File: config.mk
export PLATFORM = asap7
export DESIGN_NAME = fetch_stage
export DESIGN_NICKNAME = d
export VERILOG_FILES = /design/src/rtl/fetch_stage.sv
export SDC_FILE = /design/constraint.sdc
export NUM_CORES = 1
export LEC_CHECK = 0
export BUFFER_PORTS_ARGS = -buffer_cell BUFx2_ASAP7_75t_R
export CAP_MARGIN = 20
export CORE_UTILIZATION = 35
export CORNER = BC
export DETAILED_ROUTE_END_ITERATION = 10
export GPL_ROUTABILITY_DRIVEN = 0
export PLACE_DENSITY = 0.6
export SLEW_MARGIN = 20
export SYNTH_ARGS = -nofsm -noshare
export SYNTH_HDL_FRONTEND = slang
export SYNTH_SLANG_ARGS = --single-unit
File: constraint.sdc
# times in ps, capacitances in fF
create_clock -name clk -period 270 [get_ports clk]
set_input_delay 40.5 -clock clk [delete_from_list [all_inputs] [get_ports clk]]
set_output_delay 40.5 -clock clk [all_outputs]
set_load 5 [all_outputs]
File: src/rtl/fetch_stage.sv
// Fetch stage: PC generator for a 1-cycle ROM plus IF/ID register with a one-entry hold buffer; 1 instruction/cycle, 2-cycle redirect.
// Backpressure: stall freezes the PC and parks the in-flight word in hold. Optional counters under FETCH_STAGE_PERF_EN.
module fetch_stage #(
  parameter int unsigned       PC_W     = 16,
  parameter int unsigned       INST_W   = 26,
  parameter logic [PC_W-1:0]   RESET_PC = '0,
  parameter logic [PC_W-1:0]   PC_STEP  = PC_W'(1)
`ifdef FETCH_STAGE_PERF_EN
  ,
  parameter int unsigned       CNT_W    = 32
`endif
) (
  input  logic              clk,
  input  logic              rst,
  output logic [PC_W-1:0]   imem_addr,
  input  logic [INST_W-1:0] imem_data,
  input  logic              stall,
  input  logic              redirect_valid,
  input  logic [PC_W-1:0]   redirect_pc,
  output logic [INST_W-1:0] id_inst,
  output logic [PC_W-1:0]   id_pc,
  output logic              id_valid
`ifdef FETCH_STAGE_PERF_EN
  ,
  output logic [CNT_W-1:0]  perf_fetched,
  output logic [CNT_W-1:0]  perf_bubbles
`endif
);

  typedef struct packed {
    logic [INST_W-1:0] inst;
    logic [PC_W-1:0]   pc;
  } fetch_word_t;

  logic [PC_W-1:0] pc_q;
  logic [PC_W-1:0] req_pc_q;
  logic            req_valid_q;
  fetch_word_t     hold;
  logic            hold_valid;

  logic            advance;
  fetch_word_t     rom_word;
  fetch_word_t     next_word;

  assign imem_addr = pc_q;
  assign advance   = !stall || !id_valid;
  assign rom_word  = '{inst: imem_data, pc: req_pc_q};
  assign next_word = hold_valid ? hold : rom_word;

  always_ff @(posedge clk or posedge rst) begin
    if (rst) begin
      pc_q        <= RESET_PC;
      req_pc_q    <= '0;
      req_valid_q <= 1'b0;
      hold        <= '0;
      hold_valid  <= 1'b0;
      id_inst     <= '0;
      id_pc       <= '0;
      id_valid    <= 1'b0;
    end else if (redirect_valid) begin
      // Drop everything in flight; id_inst/id_pc keep stale contents under id_valid=0.
      pc_q        <= redirect_pc;
      req_valid_q <= 1'b0;
      hold_valid  <= 1'b0;
      id_valid    <= 1'b0;
    end else if (advance) begin
      id_inst     <= next_word.inst;
      id_pc       <= next_word.pc;
      id_valid    <= hold_valid || req_valid_q;
      hold_valid  <= 1'b0;
      req_pc_q    <= pc_q;
      req_valid_q <= 1'b1;
      pc_q        <= pc_q + PC_STEP;
    end else begin
      // The ROM re-reads the frozen pc_q, which is not req_pc_q's word, so that return is discarded.
      req_valid_q <= 1'b0;
      if (req_valid_q) begin
        hold       <= rom_word;
        hold_valid <= 1'b1;
      end
    end
  end

`ifdef FETCH_STAGE_PERF_EN
  always_ff @(posedge clk or posedge rst) begin
    if (rst) begin
      perf_fetched <= '0;
      perf_bubbles <= '0;
    end else if (advance) begin
      // A redirect edge with advance high loads id_valid=0, so it counts as a bubble.
      if (!redirect_valid && (hold_valid || req_valid_q))
        perf_fetched <= perf_fetched + CNT_W'(1);
      else
        perf_bubbles <= perf_bubbles + CNT_W'(1);
    end
  end
`endif

  hold_req_exclusive: assert property (@(posedge clk) disable iff (rst) !(hold_valid && req_valid_q));

endmodule

# --- Yosys cells after proc, flatten, opt, wreduce, memory -nomap -nowiden ---
# Index checks and enable logic that the tools add are counted.
totals:
  register_bits: 119
  input_bits: 46
op_classes:
  n_addsub: 1
  n_mux: 10
  n_bitwise: 2
  reduce_logical: 8
ops:
  columns: ["op", "n"]
  rows:
  - ["2-to-1 mux 42 bit", 1]
  - ["2-to-1 mux 16 bit", 2]
  - ["adder 16 x 1 -> 16 bit (second input constant)", 1]
  - ["2-to-1 mux 1 bit", 7]
  - ["AND reduction 3 bit", 1]
  - ["nonzero test 3 bit", 1]
  - ["zero test 1 bit", 2]
  - ["logical OR 1 bit", 2]
  - ["inverter 1 bit", 2]
  - ["AND reduction 2 bit", 1]
  - ["nonzero test 2 bit", 1]

# --- Depth between registers and ports, before layout ---
# Gate-level depths: netlist (run 1).
logic_depth:
  word_depth: 4
  mapped_depth: 8
  depth_no_buf: 5

# --- Least setup slack after synthesis (run 1) ---
# No wires, ideal clock.
synth_timing:
  path_type: "reg-to-reg"
  startpoint: "reg id_valid"
  endpoint: "reg req_pc_q[0]"
  arrival_time_ps: 178.9
  required_time_ps: 255.3
  slack_ps: 76.4
  stages_incl_launch_ff: 9
  n_path_buf: 3
  cell_sequence: "DFFASRHQNx1 INVx4 AO21x1 BUFx3 INVx2 BUFx4f BUFx2 NAND2x1 OA21x2"
synth_via:
  elab_chain_cells: 3
synth_lines:
  columns: ["item", "line_no", "text"]
  rows:
  - ["from (decl)", "22", "output logic id_valid"]
  - ["from (signal assigned)", "69", "id_valid <= hold_valid || req_valid_q;"]
  - ["zero test 1 bit", "46", "assign advance = !stall || !id_valid;"]
  - ["logical OR 1 bit", "46", null]
  - ["AND reduction 2 bit (no line)", null, null]
  - ["to (signal assigned)", "71", "req_pc_q <= pc_q;"]
  - ["to (decl)", "36", "logic [PC_W-1:0] req_pc_q;"]
# Every way passes these cells.
# A chain may end at the register's enable or synchronous reset.

# --- Worst setup path in the final report (run 1) ---
layout_timing:
  startpoint: "reg pc_q[0] (netlist: imem_addr[0])"
  endpoint: "reg pc_q[15] (netlist: imem_addr[15])"
layout_via:
  elab_chain_cells: 3
layout_lines:
  columns: ["item", "line_no", "text"]
  rows:
  - ["from (decl)", "35", "logic [PC_W-1:0] pc_q;"]
  - ["from (signal assigned)", "62", "pc_q <= redirect_pc;"]
  - ["from (signal assigned)", "73", "pc_q <= pc_q + PC_STEP;"]
  - ["adder 16 x 1 -> 16 bit", "73", null]
  - ["2-to-1 mux 16 bit", "66", "end else if (advance) begin"]
  - ["2-to-1 mux 16 bit", "60", "end else if (redirect_valid) begin"]
# Every way passes these cells. The select of a mux whose other input is x is not followed.

==> results of run 1 <==
## path summary, 6_finish.rpt
path | startpoint | endpoint | slack (ps) | depth (start not counted)
max | imem_addr[0] | imem_addr[15] | 59 | 4
min | rst | id_inst[13] | -2 | 2
max reg2reg | imem_addr[0] | imem_addr[15] | 59 | 4
min reg2reg | req_valid_q | hold_valid | 40 | 1
max in group asynchronous | rst | hold[8] | 195 | 3
min in group clk | redirect_pc[4] | imem_addr[4] | 4 | 3
## state kept, by name, summed over array words and instances, names as in the netlist
signal,count
hold,42
imem_addr,16
hold_valid,1
id_inst,26
id_pc,16
id_valid,1
req_pc_q,16
req_valid_q,1
## placed cells by master, fill, tap and decap left out, drive strengths merged, types with 4 or more instances in the layout
master | synthesis | routed
AND2 | 12 | 12
AO21 | 53 | 53
AO221 | 5 | 5
AO31 | 5 | 5
BUF | 36 | 188
DFFASRHQN | 119 | 119
INV | 81 | 82
NAND2 | 102 | 102
NOR2 | 7 | 7
OA21 | 57 | 57
OA211 | 46 | 46
OR2 | 5 | 5
OR3 | 5 | 5
OR4 | 4 | 4
TIEHI | 1 | 119
XNOR2 | 4 | 4
## layout make-up
type	count	share of cell area
multi-input cells	320	0.3028
repair buffers	160	0.1146
clock inverters	1	0.0006795
clock buffers	28	0.04797
tie cells	119	0.04852
well taps	114	0.03099
inverters	81	0.03398
flip-flops and latches	119	0.4205
## repair_timing
action | CTS | global route
endpoints found under the hold margin | 38 | 3
gates resized for setup | 0 | 0
endpoints found under the setup margin | 0 | 0
hold buffers | 38 | 3
## worst max-delay path, stage by stage (launching register included)
cell and delay (ps):
DFFASRHQNx1 55, OR5x1 55, OR4x1 40, OR3x1 28, AO221x2 25
## report_power, final
part           internal (mW)  leakage (nW)  switching [mW]
combinational          0.257          32.0           0.274
sequential             0.757          14.2          0.0952
clock                  0.517          4.79           0.260
total                   1.53          51.0           0.629
## metal layers
layer / vias up / GRT usage / wire, um
M2: 3386 / 0.1721 / 735
M7: - / 0 / 0
M3: 279 / 0.1269 / 775
M5: 0 / 0.02430 / 65
M4: 73 / 0.02553 / 134
M1: 2235 / - / -
M6: 0 / 0 / 0
## through the flow
stage	setup slack [ps]	total power, mW
floorplan	8.952	1.279
global placement	57.61	1.380
detailed placement	55.85	1.384
CTS	59.62	2.175
global route	55.38	2.229
finish	59.08	2.161
## logic make-up (layout without fill, tap and decap cells)
logic type                after synthesis  count (layout)
buffers and inverters                 117             270
AOI/OAI and AO/OA                     174             174
DFF                                   119             119
other                                   1             119
and+or+nand+nor                       142             142
xor gates and xnor gates                4               4
==> summary.txt, run 1 <==
Synthesis
  • Count leader, synth: DFFASRHQNx1
  • Area contributors post-synth: DFFASRHQNx1, NAND2x1, OA21x2
  • Cell variety after synth: 34
  • Area leader, netlist: DFFASRHQNx1
  • Main combinational cell family by area after synthesis: compound AO/OA/AOI/OAI gates
  • Top FF cell, synth: DFFASRHQNx1
  • Yosys warns: 1
  • Most common library cells after synthesis: DFFASRHQNx1, NAND2x1, INVx1
  • Xor and xnor fraction of the mapped netlist area: 0.007624
  • #FFs+latches synth: 119
  • Mapped Area: 84.14 um2
  • Post-Synthesis Cells: 557
  • Post-synth top area share: 0.5361
  • Adder-Cell Fraction of Synth Area: 0
  • Asr flop ratio synth: 1.000
  • Complex-gate fraction of the synthesized area: 0.2246
  • Sequential area share after synthesis: 0.5361
  • Simple-gate share of the synthesized area: 0.1537
  • Avg Cell Area, Syn: 0.1511 um2

Cells and area
  • Layout Nets: 864
  • Area growth, synth to finish: 27.50%
  • Post-route cell area: 107.3 um2
  • Multi-input combinational cell area: 32.48 um2
  • Layout cell share with drive strength beyond 1: 0.3949
  • Layout fillers: 1247
  • N_diodes: 0
  • Final core area utilization: 0.4514
  • Finished Layout Cells: 942
  • Reg area: 45.11 um2

Clock network
  • Clock Latency Late Sink: 61 ps
  • CTS Buffer Depth: 2
  • CTS Buf Count: 17
  • CTS clk-pin slew, worst paths: 10 ps
  • CTS tree: done
  • Root buffer cell: BUFx4
  • H-Tree Depth: 4
  • Setup bufs post-CTS: 0
  • Total clock sinks: 119

STA
  • Endpoints failing hold: 1
  • Worst slew pin tran: 110.0 ps
  • RSZ-0062 raised after global routing: false
  • Final Setup Violations: 0
  • Crit share post-route: 0.7812
  • Max-slew headroom: 0.6562
  • WHS: -1.902 ps
  • Min cycle time layout: 210.9 ps
  • Slew Limit Fails: 0
  • Maximum clock frequency: 4741 MHz
  • Final Skew: 3.414 ps
  • Setup_tns: 0 ps

Die
  • Core ar.: 237.7 um2
  • Die footprint: 306.4 um2
  • Die width: 17.50 um
  • Die Height: 17.50 um
  • Starting density of the core: 0.3540
  • Row cnt: 57
  • Num ports: 105

Power
  • Pwr/cell area: 20140 nW/um2
  • Peak supply drop: 5.696 mV
  • Leakage power: 51.03 nW

Place
  • Placed cell count: 872
  • Area after DPL: 99.07 um2
  • DP HPWL: 1173 um
  • Port bufs: 104

Setup path
  • Crit end category: register
  • Startpoint types: register
  • WP data arrival: 266 ps
  • CP Max Fanout: 7
  • Worst endpoint required time: 325 ps
  • Setup CP Type: reg2reg

Global routing
  • Total gr overflow: 0
  • First-pass GRT wire length: 2747 um
  • Total track usage: 0.07020
  • Largest net degree at the start of global routing: 46
  • Vias in the first global route: 5525

Routing
  • DRT Wirelength: 1710 um
  • Router iterations before antenna repair: 4
  • Post-route ant nets: 0
  • Via count: 5973
  • Drt initial violations: 109
  • DRC violations left: 0
  • Routed WL per cell: 1.815 um
  • Drt via density: 6.341

Outcome
  • Failing checks: negative hold slack
  • Status: finished, violations left

Worst hold path
  • Worst Hold Class: in2async

Run
  • Max Cap Viol: 0
Power figures use the tool's default switching activity.
==> inputs of run 2 (changes only) <==
--- a/config.mk
+++ b/config.mk
@@ -5,6 +5,7 @@
 export SDC_FILE = /design/constraint.sdc
 export NUM_CORES = 1
 export LEC_CHECK = 0
+export ABC_AREA = 1
 export BUFFER_PORTS_ARGS = -buffer_cell BUFx2_ASAP7_75t_R
 export CAP_MARGIN = 20
 export CORE_UTILIZATION = 35
==> constraint.sdc (replaced) <==
# times in ps, capacitances in fF
create_clock -name clk -period 170 [get_ports clk]
set_input_delay 25.5 -clock clk [delete_from_list [all_inputs] [get_ports clk]]
set_output_delay 25.5 -clock clk [all_outputs]
set_load 5 [all_outputs]
==> run 2 against run 1 <==
Effect of this change: the run ends with negative setup slack unresolved; via count up 12%; clock power is 69% higher; final cell count rose by 22%; critical path depth increased by 3; clock skew grew 0.28 ps; critical path type unchanged; total power up 74%; sequential power rose by 63%; sequential cell count unchanged; largest power group unchanged; count of clock-buffer cells in the layout is 1 lower; register-to-register slack lost 60 ps.
==> summary.txt, run 2 <==
Outcome
  • Status: finished, violations left
  • Failing checks: negative setup slack

Synthesis
  • Asr flop ratio synth: 1.000 (unchanged)
  • Mapped Area: 87.61 um2 (+4.1%)
  • Most common library cells after synthesis: NOR2x1, AO21x1, DFFASRHQNx1
  • Area contributors post-synth: DFFASRHQNx1, NOR2x1, AO21x1
  • Top FF cell, synth: DFFASRHQNx1
  • #FFs+latches synth: 119 (unchanged)
  • Sequential area share after synthesis: 0.5149 (-0.02123)
  • Area leader, netlist: DFFASRHQNx1
  • Avg Cell Area, Syn: 0.1404 um2 (-7.1%)
  • Post-Synthesis Cells: 624 (+12%)
  • Post-synth top area share: 0.5149 (-0.02123)
  • Count leader, synth: NOR2x1
  • Yosys warns: 1 (unchanged)
  • Cell variety after synth: 27 (-21%)

Global routing
  • M4 Track Usage GR: 0.01906 (-0.006471)
  • First-pass GRT wire length: 2980 um (+8.5%)
  • Largest net degree at the start of global routing: 45 (-2.2%)
  • Vias in the first global route: 6181 (+12%)
  • Grt M2 use: 0.1678 (-0.004279)
  • Total track usage: 0.07220 (+0.001997)
  • Total gr overflow: 0 (unchanged)
  • Busiest layer in global routing: M2
  • GR Layer Usage M3: 0.1419 (+0.01499)

Die
  • Core ar.: 246.9 um2 (+3.9%)
  • Num ports: 105 (unchanged)
  • Die width: 17.82 um (+1.8%)
  • Die Height: 17.82 um (+1.8%)
  • Die footprint: 317.6 um2 (+3.7%)
  • Row cnt: 58 (+1.8%)
  • Starting density of the core: 0.3548 (+0.0008001)

STA
  • Min cycle time layout: 171.4 ps (-39.50 ps)
  • Setup_tns: -3.669 ps (-3.669 ps)
  • Maximum clock frequency: 5834 MHz (+23%)
  • Worst slew pin tran: 71.39 ps (-38.64 ps)
  • Slew Limit Fails: 0 (unchanged)
  • Crit share post-route: 1.008 (+0.2271)
  • Final WS setup: -1.416 ps (-60.50 ps)
  • Final Setup Violations: 4 (+4)
  • RSZ-0062 raised after global routing: true
  • Final Skew: 3.691 ps (+0.2774 ps)
  • Max-slew headroom: 0.7769 (+0.1207)
  • Endpoints failing hold: 0 (-1)

Cells and area
  • Reg area: 45.11 um2 (unchanged)
  • N_diodes: 0 (unchanged)
  • Layout Nets: 1063 (+23%)
  • Post-route cell area: 124.3 um2 (+16%)
  • Largest registers: hold: 42 flops, id_inst: 26 flops
  • Max reg flops: 42 (unchanged)
  • Highest-count cells in the layout ignoring fill and taps: BUFx2, NOR2x1, AO21x1, DFFASRHQNx1, TIEHIx1
  • Multi-input combinational cell area: 36.01 um2 (+11%)
  • Register bank with the most flops: hold
  • Area growth, synth to finish: 41.82%
  • Most common cell after layout, fill and taps aside: BUFx2
  • Layout cell share with drive strength beyond 1: 0.3703 (-0.02467)
  • Layout fillers: 1343 (+7.7%)

Routing
  • Via count: 6718 (+12%)
  • Router iterations before antenna repair: 4 (unchanged)
  • Routed WL per cell: 1.657 um (-8.7%)
  • DRT Wirelength: 1897 um (+11%)
  • Post-route ant nets: 0 (unchanged)
  • Drt initial violations: 119 (+9.2%)
  • DRC violations left: 0 (unchanged)
  • Drt via density: 5.867 (-7.5%)

Setup path
  • Setup CP Type: reg2reg
  • CP Max Fanout: 4 (-3)
  • Crit end category: register
  • Worst endpoint required time: 216 ps (-109 ps)
  • CP bufs+invs: 2 (+2)
  • Top Family by Delay on Critical Path: flip-flops
  • Startpoint types: register
  • CP max stage delay: 44 ps (-12 ps)
  • Crit path cell chain: BUFx3 -> NOR2x1 -> NAND2x1 -> NOR2x2 -> BUFx3 -> XOR2x2 -> AO21x1
  • WP data arrival: 217 ps (-49 ps)
  • Slowest cell on the critical path: DFFASRHQNx1
  • CP most frequent cell: BUFx3

Clock network
  • CTS clk-pin slew, worst paths: 11 ps (about the same)
  • Root buffer cell: BUFx4
  • CTS tree: done
  • H-Tree Depth: 4 (unchanged)
  • Clock Latency Late Sink: 61 ps (about the same)
  • Total clock sinks: 119 (unchanged)
  • CTS Buffer Depth: 2 (unchanged)
  • CTS Buf Count: 17 (unchanged)

Power
  • Flop pwr share: 0.370 (-0.024)
  • P_int: 2.593 mW (+69%)
  • Leakage power: 61.03 nW (+20%)
  • Power Total: 3.756 mW (+74%)
  • P_sw: 1.163 mW (+85%)
  • Pwr/cell area: 30230 nW/um2 (+50%)
  • Clock share of power: 0.349 (-0.011)
  • Comb power frac: 0.280 (+0.034)
  • Peak supply drop: 8.297 mV (+46%)
  • Switching share of power: 0.3097 (+0.01850)

Place
  • DP HPWL: 1262 um (+7.6%)
  • Port bufs: 104 (unchanged)
  • Area after DPL: 105.7 um2 (+6.7%)

Run
  • Max Cap Viol: 0 (unchanged)

Worst hold path
  • Worst Hold Class: in2reg
## run 2: stage by stage
| step | worst slack (ps) | hold WS (ps) | utilization | std cells |
|---|---|---|---|---|
| global placement | 5.585 | 37.69 | 0.4281 | 968 |
| global route | -6.935 | 0.06013 | 0.5032 | 1145 |
| finish | -1.416 | 2.408 | 0.5032 | 1145 |
| detailed placement | 4.179 | 38.21 | 0.4281 | 968 |
| floorplan | -0.7910 | 25.98 | - | 742 |
| CTS | -2.898 | 0.1113 | 0.4899 | 1120 |
## run 2: kinds of logic after synthesis
logic type / count (synthesis) / share of synthesized area
simple gates: 201 / 0.2062
other cells: 1 / 0.0004993
flops: 119 / 0.5149
compound gates: 179 / 0.1924
xor+xnor: 4 / 0.007322
buf+inv: 120 / 0.07872
## run 2: area by class of cell
cell class | instances | share of cell area
tie cells | 119 | 0.04189
repair buffers | 290 | 0.2002
inverters | 85 | 0.03297
clock buffers | 27 | 0.04224
multi-input cells | 385 | 0.2898
clock inverters | 4 | 0.002582
flip-flops and latches | 119 | 0.3631
well taps | 116 | 0.02722
## run 2: timing repair
action,in CTS,in global routing
pin swaps,0,8
resized for setup,30,34
setup endpoints to repair,16,45
gates cloned,0,6
hold buffers,97,9
setup buffers,24,12
endpoints found under the hold margin,87,13
## run 2: per-layer routing
metal	wire, um	vias to the layer above
M1	-	2631
M2	762	3681
M3	937	319
M4	127	87
M5	69	0
M6	0	0
M7	0	-
## run 2: power groups by stage
stage	clock network [mW]	logic [mW]	registers [mW]
3_3_place_gp	0	0.907	1.41
3_5_place_dp	0	0.913	1.41
6_report	1.31	1.05	1.39
5_1_grt	1.36	1.10	1.40
2_1_floorplan	0	0.717	1.39
4_1_cts	1.32	1.02	1.39
## run 2: tightest hold or removal path, stage by stage
cell	delay [ps]
BUFx2	10
BUFx2	13
AO21x1	13
AO21x1	13
## run 2: path summary, 6_finish.rpt
path	startpoint	end	slack [ps]	depth (start not counted)
max	imem_addr[5]	imem_addr[7]	-1	7
min	imem_data[25]	id_inst[25]	2	4
max reg2reg	imem_addr[5]	imem_addr[7]	-1	7
min reg2reg	req_pc_q[6]	req_pc_q[6]	42	1
max in group asynchronous	rst	imem_addr[2]	109	6
min in group asynchronous	rst	hold[11]	11	5
==> inputs of run 3 (changes only) <==
--- a/config.mk
+++ b/config.mk
@@ -5,7 +5,7 @@
 export SDC_FILE = /design/constraint.sdc
 export NUM_CORES = 1
 export LEC_CHECK = 0
-export ABC_AREA = 1
+export ABC_CLOCK_PERIOD_IN_PS = 170
 export BUFFER_PORTS_ARGS = -buffer_cell BUFx2_ASAP7_75t_R
 export CAP_MARGIN = 20
 export CORE_UTILIZATION = 35
==> run 3 against run 2 <==
Effect of this change: the flow still finishes with violations (negative setup slack); clock skew up 0.13 ps; setup slack worse by 11 ps; via count up 0.25%.
==> summary.txt, run 3 (same netlist as run 1, synthesis figures left out) <==
Power
  • Leakage power: 75.50 nW (+24%)
  • Flop pwr share: 0.359 (-0.011)
  • P_sw: 1.134 mW (-2.6%)
  • Switching share of power: 0.2970 (-0.01265)
  • Power Total: 3.816 mW (+1.6%)
  • Comb power frac: 0.300 (+0.020)
  • Peak supply drop: 8.495 mV (+2.4%)
  • P_int: 2.682 mW (+3.5%)
  • Clock share of power: 0.341 (-0.008)
  • Pwr/cell area: 29440 nW/um2 (-2.6%)

Cells and area
  • Largest registers: hold: 42 flops, id_inst: 26 flops
  • Layout Nets: 1017 (-4.3%)
  • Area growth, synth to finish: 54.08%
  • Most common cell after layout, fill and taps aside: BUFx2
  • Layout cell share with drive strength beyond 1: 0.5560 (+0.1857)
  • Layout fillers: 1198 (-11%)
  • Highest-count cells in the layout ignoring fill and taps: BUFx2, DFFASRHQNx1, TIEHIx1, BUFx3, INVx1
  • Finished Layout Cells: 1096 (-4.3%)
  • Max reg flops: 42 (unchanged)
  • N_diodes: 0 (unchanged)
  • Register bank with the most flops: hold
  • Final core area utilization: 0.5455 (+0.04227)

Die
  • Die Height: 17.50 um (-1.8%)
  • Starting density of the core: 0.3540 (-0.0008001)
  • Die width: 17.50 um (-1.8%)
  • Core ar.: 237.7 um2 (-3.7%)
  • Die footprint: 306.4 um2 (-3.5%)
  • Num ports: 105 (unchanged)
  • Row cnt: 57 (-1.7%)

Setup path
  • Startpoint types: register
  • CP max stage delay: 49 ps (+5 ps)
  • Setup CP Type: reg2reg
  • CP bufs+invs: 0 (-2)
  • CP Max Fanout: 5 (+1)
  • Crit path cell chain: OR5x1 -> OR4x1 -> OR3x1 -> AO221x2
  • WP data arrival: 241 ps (+24 ps)
  • Top Family by Delay on Critical Path: simple AND/OR/NAND/NOR gates
  • Worst endpoint required time: 228 ps (+12 ps)
  • Crit end category: register
  • Slowest cell on the critical path: OR5x1

Run
  • Max Cap Viol: 0 (unchanged)

Clock network
  • H-Tree Depth: 4 (unchanged)
  • Total clock sinks: 119 (unchanged)
  • CTS tree: done
  • CTS Buf Count: 17 (unchanged)
  • Clock Latency Late Sink: 61 ps (about the same)
  • CTS Buffer Depth: 2 (unchanged)
  • CTS clk-pin slew, worst paths: 12 ps (about the same)
  • Root buffer cell: BUFx4

STA
  • WHS: 2.584 ps (+0.1767 ps)
  • Worst slew pin tran: 90.22 ps (+18.83 ps)
  • Slew Limit Fails: 0 (unchanged)
  • Crit share post-route: 1.075 (+0.06665)
  • Min cycle time layout: 182.7 ps (+11.33 ps)
  • Final Setup Violations: 93 (+89)
  • Final Skew: 3.817 ps (+0.1257 ps)
  • Final WS setup: -12.75 ps (-11.33 ps)
  • Maximum clock frequency: 5472 MHz (-6.2%)
  • Max-slew headroom: 0.7180 (-0.05884)
  • Setup_tns: -471.2 ps (-467.6 ps)
  • RSZ-0062 raised after global routing: true
  • Endpoints failing hold: 0 (unchanged)

Routing
  • Drt via density: 6.145 (+4.7%)
  • DRT Wirelength: 1967 um (+3.7%)
  • Via count: 6735 (+0.25%)
  • DRC violations left: 0 (unchanged)
  • Drt initial violations: 161 (+35%)
  • Post-route ant nets: 0 (unchanged)
  • Routed WL per cell: 1.795 um (+8.3%)
  • Router iterations before antenna repair: 4 (unchanged)

Place
  • Placed cell count: 910 (-6.0%)
  • Port bufs: 104 (unchanged)
  • DP HPWL: 1250 um (-0.94%)

Global routing
  • Largest net degree at the start of global routing: 33 (-27%)
  • Total gr overflow: 0 (unchanged)
  • First-pass GRT wire length: 3097 um (+3.9%)
  • Vias in the first global route: 6374 (+3.1%)
  • Total track usage: 0.07870 (+0.006505)

Worst hold path
  • Worst Hold Class: in2async

Outcome
  • Failing checks: negative setup slack
  • Status: finished, violations left
-- run 3: cell types whose count changed in the layout (fill, tap and decap cells not counted), moves of 7 or more --
cell / previous run / this run
AO21x1: 141 / 52
AO21x2: 10 / 1
BUFx12f: 3 / 18
BUFx2: 195 / 177
BUFx6f: 24 / 47
INVx2: 14 / 6
NAND2x1: 20 / 54
NAND2x2: 3 / 48
NOR2x1: 150 / 6
OA211x2: 0 / 46
OA21x2: 0 / 57
OAI21x1: 8 / 1
-- run 3: worst min-delay path, stage by stage --
cell   delay, ps
BUFx2         10
BUFx2         12
BUFx2         13
INVx3         24
-- run 3: metrics by stage --
step | instance area [um2] | setup WS, ps
finish | 129.6 | -12.75
global route | 129.6 | -16.46
CTS | 123.9 | -12.15
detailed placement | 104.0 | -12.05
global placement | 104.0 | -10.85
floorplan | 91.11 | -16.91
-- run 3: final timing paths --
path / cells past startpoint / end / startpoint / slack [ps]
min reg2reg: 1 / req_pc_q[5] / req_pc_q[5] / 40
max: 4 / imem_addr[15] / imem_addr[0] / -13
max reg2reg: 4 / imem_addr[15] / imem_addr[0] / -13
min in group clk: 3 / imem_addr[6] / redirect_valid / 3
max in group asynchronous: 5 / hold[33] / rst / 102
min: 4 / id_pc[7] / rst / 3
-- run 3: metal layers --
metal	part of all wire	GRT usage	vias to the layer above	wire [um]
M6	0	0	0	0
M3	0.49	0.1562	352	954
M2	0.40	0.1836	3764	777
M4	0.085	0.02361	77	168
M1	-	-	2542	-
M7	0	0	-	0
M5	0.034	0.02364	0	67
-- run 3: cell type report --
type                       count  area, um2  share of cell area
timing repair buffer         311      30.60              0.2361
sequential                   119      45.11              0.3480
clock buffer                  26      5.176             0.03992
multi-input combinational    321      35.75              0.2758
clock inverter                 4     0.3353            0.002587
timing repair inverter         1     0.1166           0.0008997
tie                          119      5.205             0.04015
tap                          114      3.324             0.02564
inverter                      81      4.024             0.03104
-- run 3: what timing repair did --
item / 4_1_cts / 5_1_grt
hold buffers: 87 / 1
pin swaps: 12 / 16
endpoints found under the hold margin: 96 / 1
gates resized for setup: 104 / 71
gates cloned: 8 / 6
setup endpoints to repair: 70 / 120
setup buffers: 38 / 17
-- run 3: power groups by stage --
stage                     logic (mW)  clock network (mW)  registers (mW)
final                           1.15                1.30            1.37
after global routing            1.19                1.35            1.38
after CTS                       1.06                1.31            1.36
after detailed placement       0.900                   0            1.36
after global placement         0.895                   0            1.36
after floorplan                0.692                   0            1.36
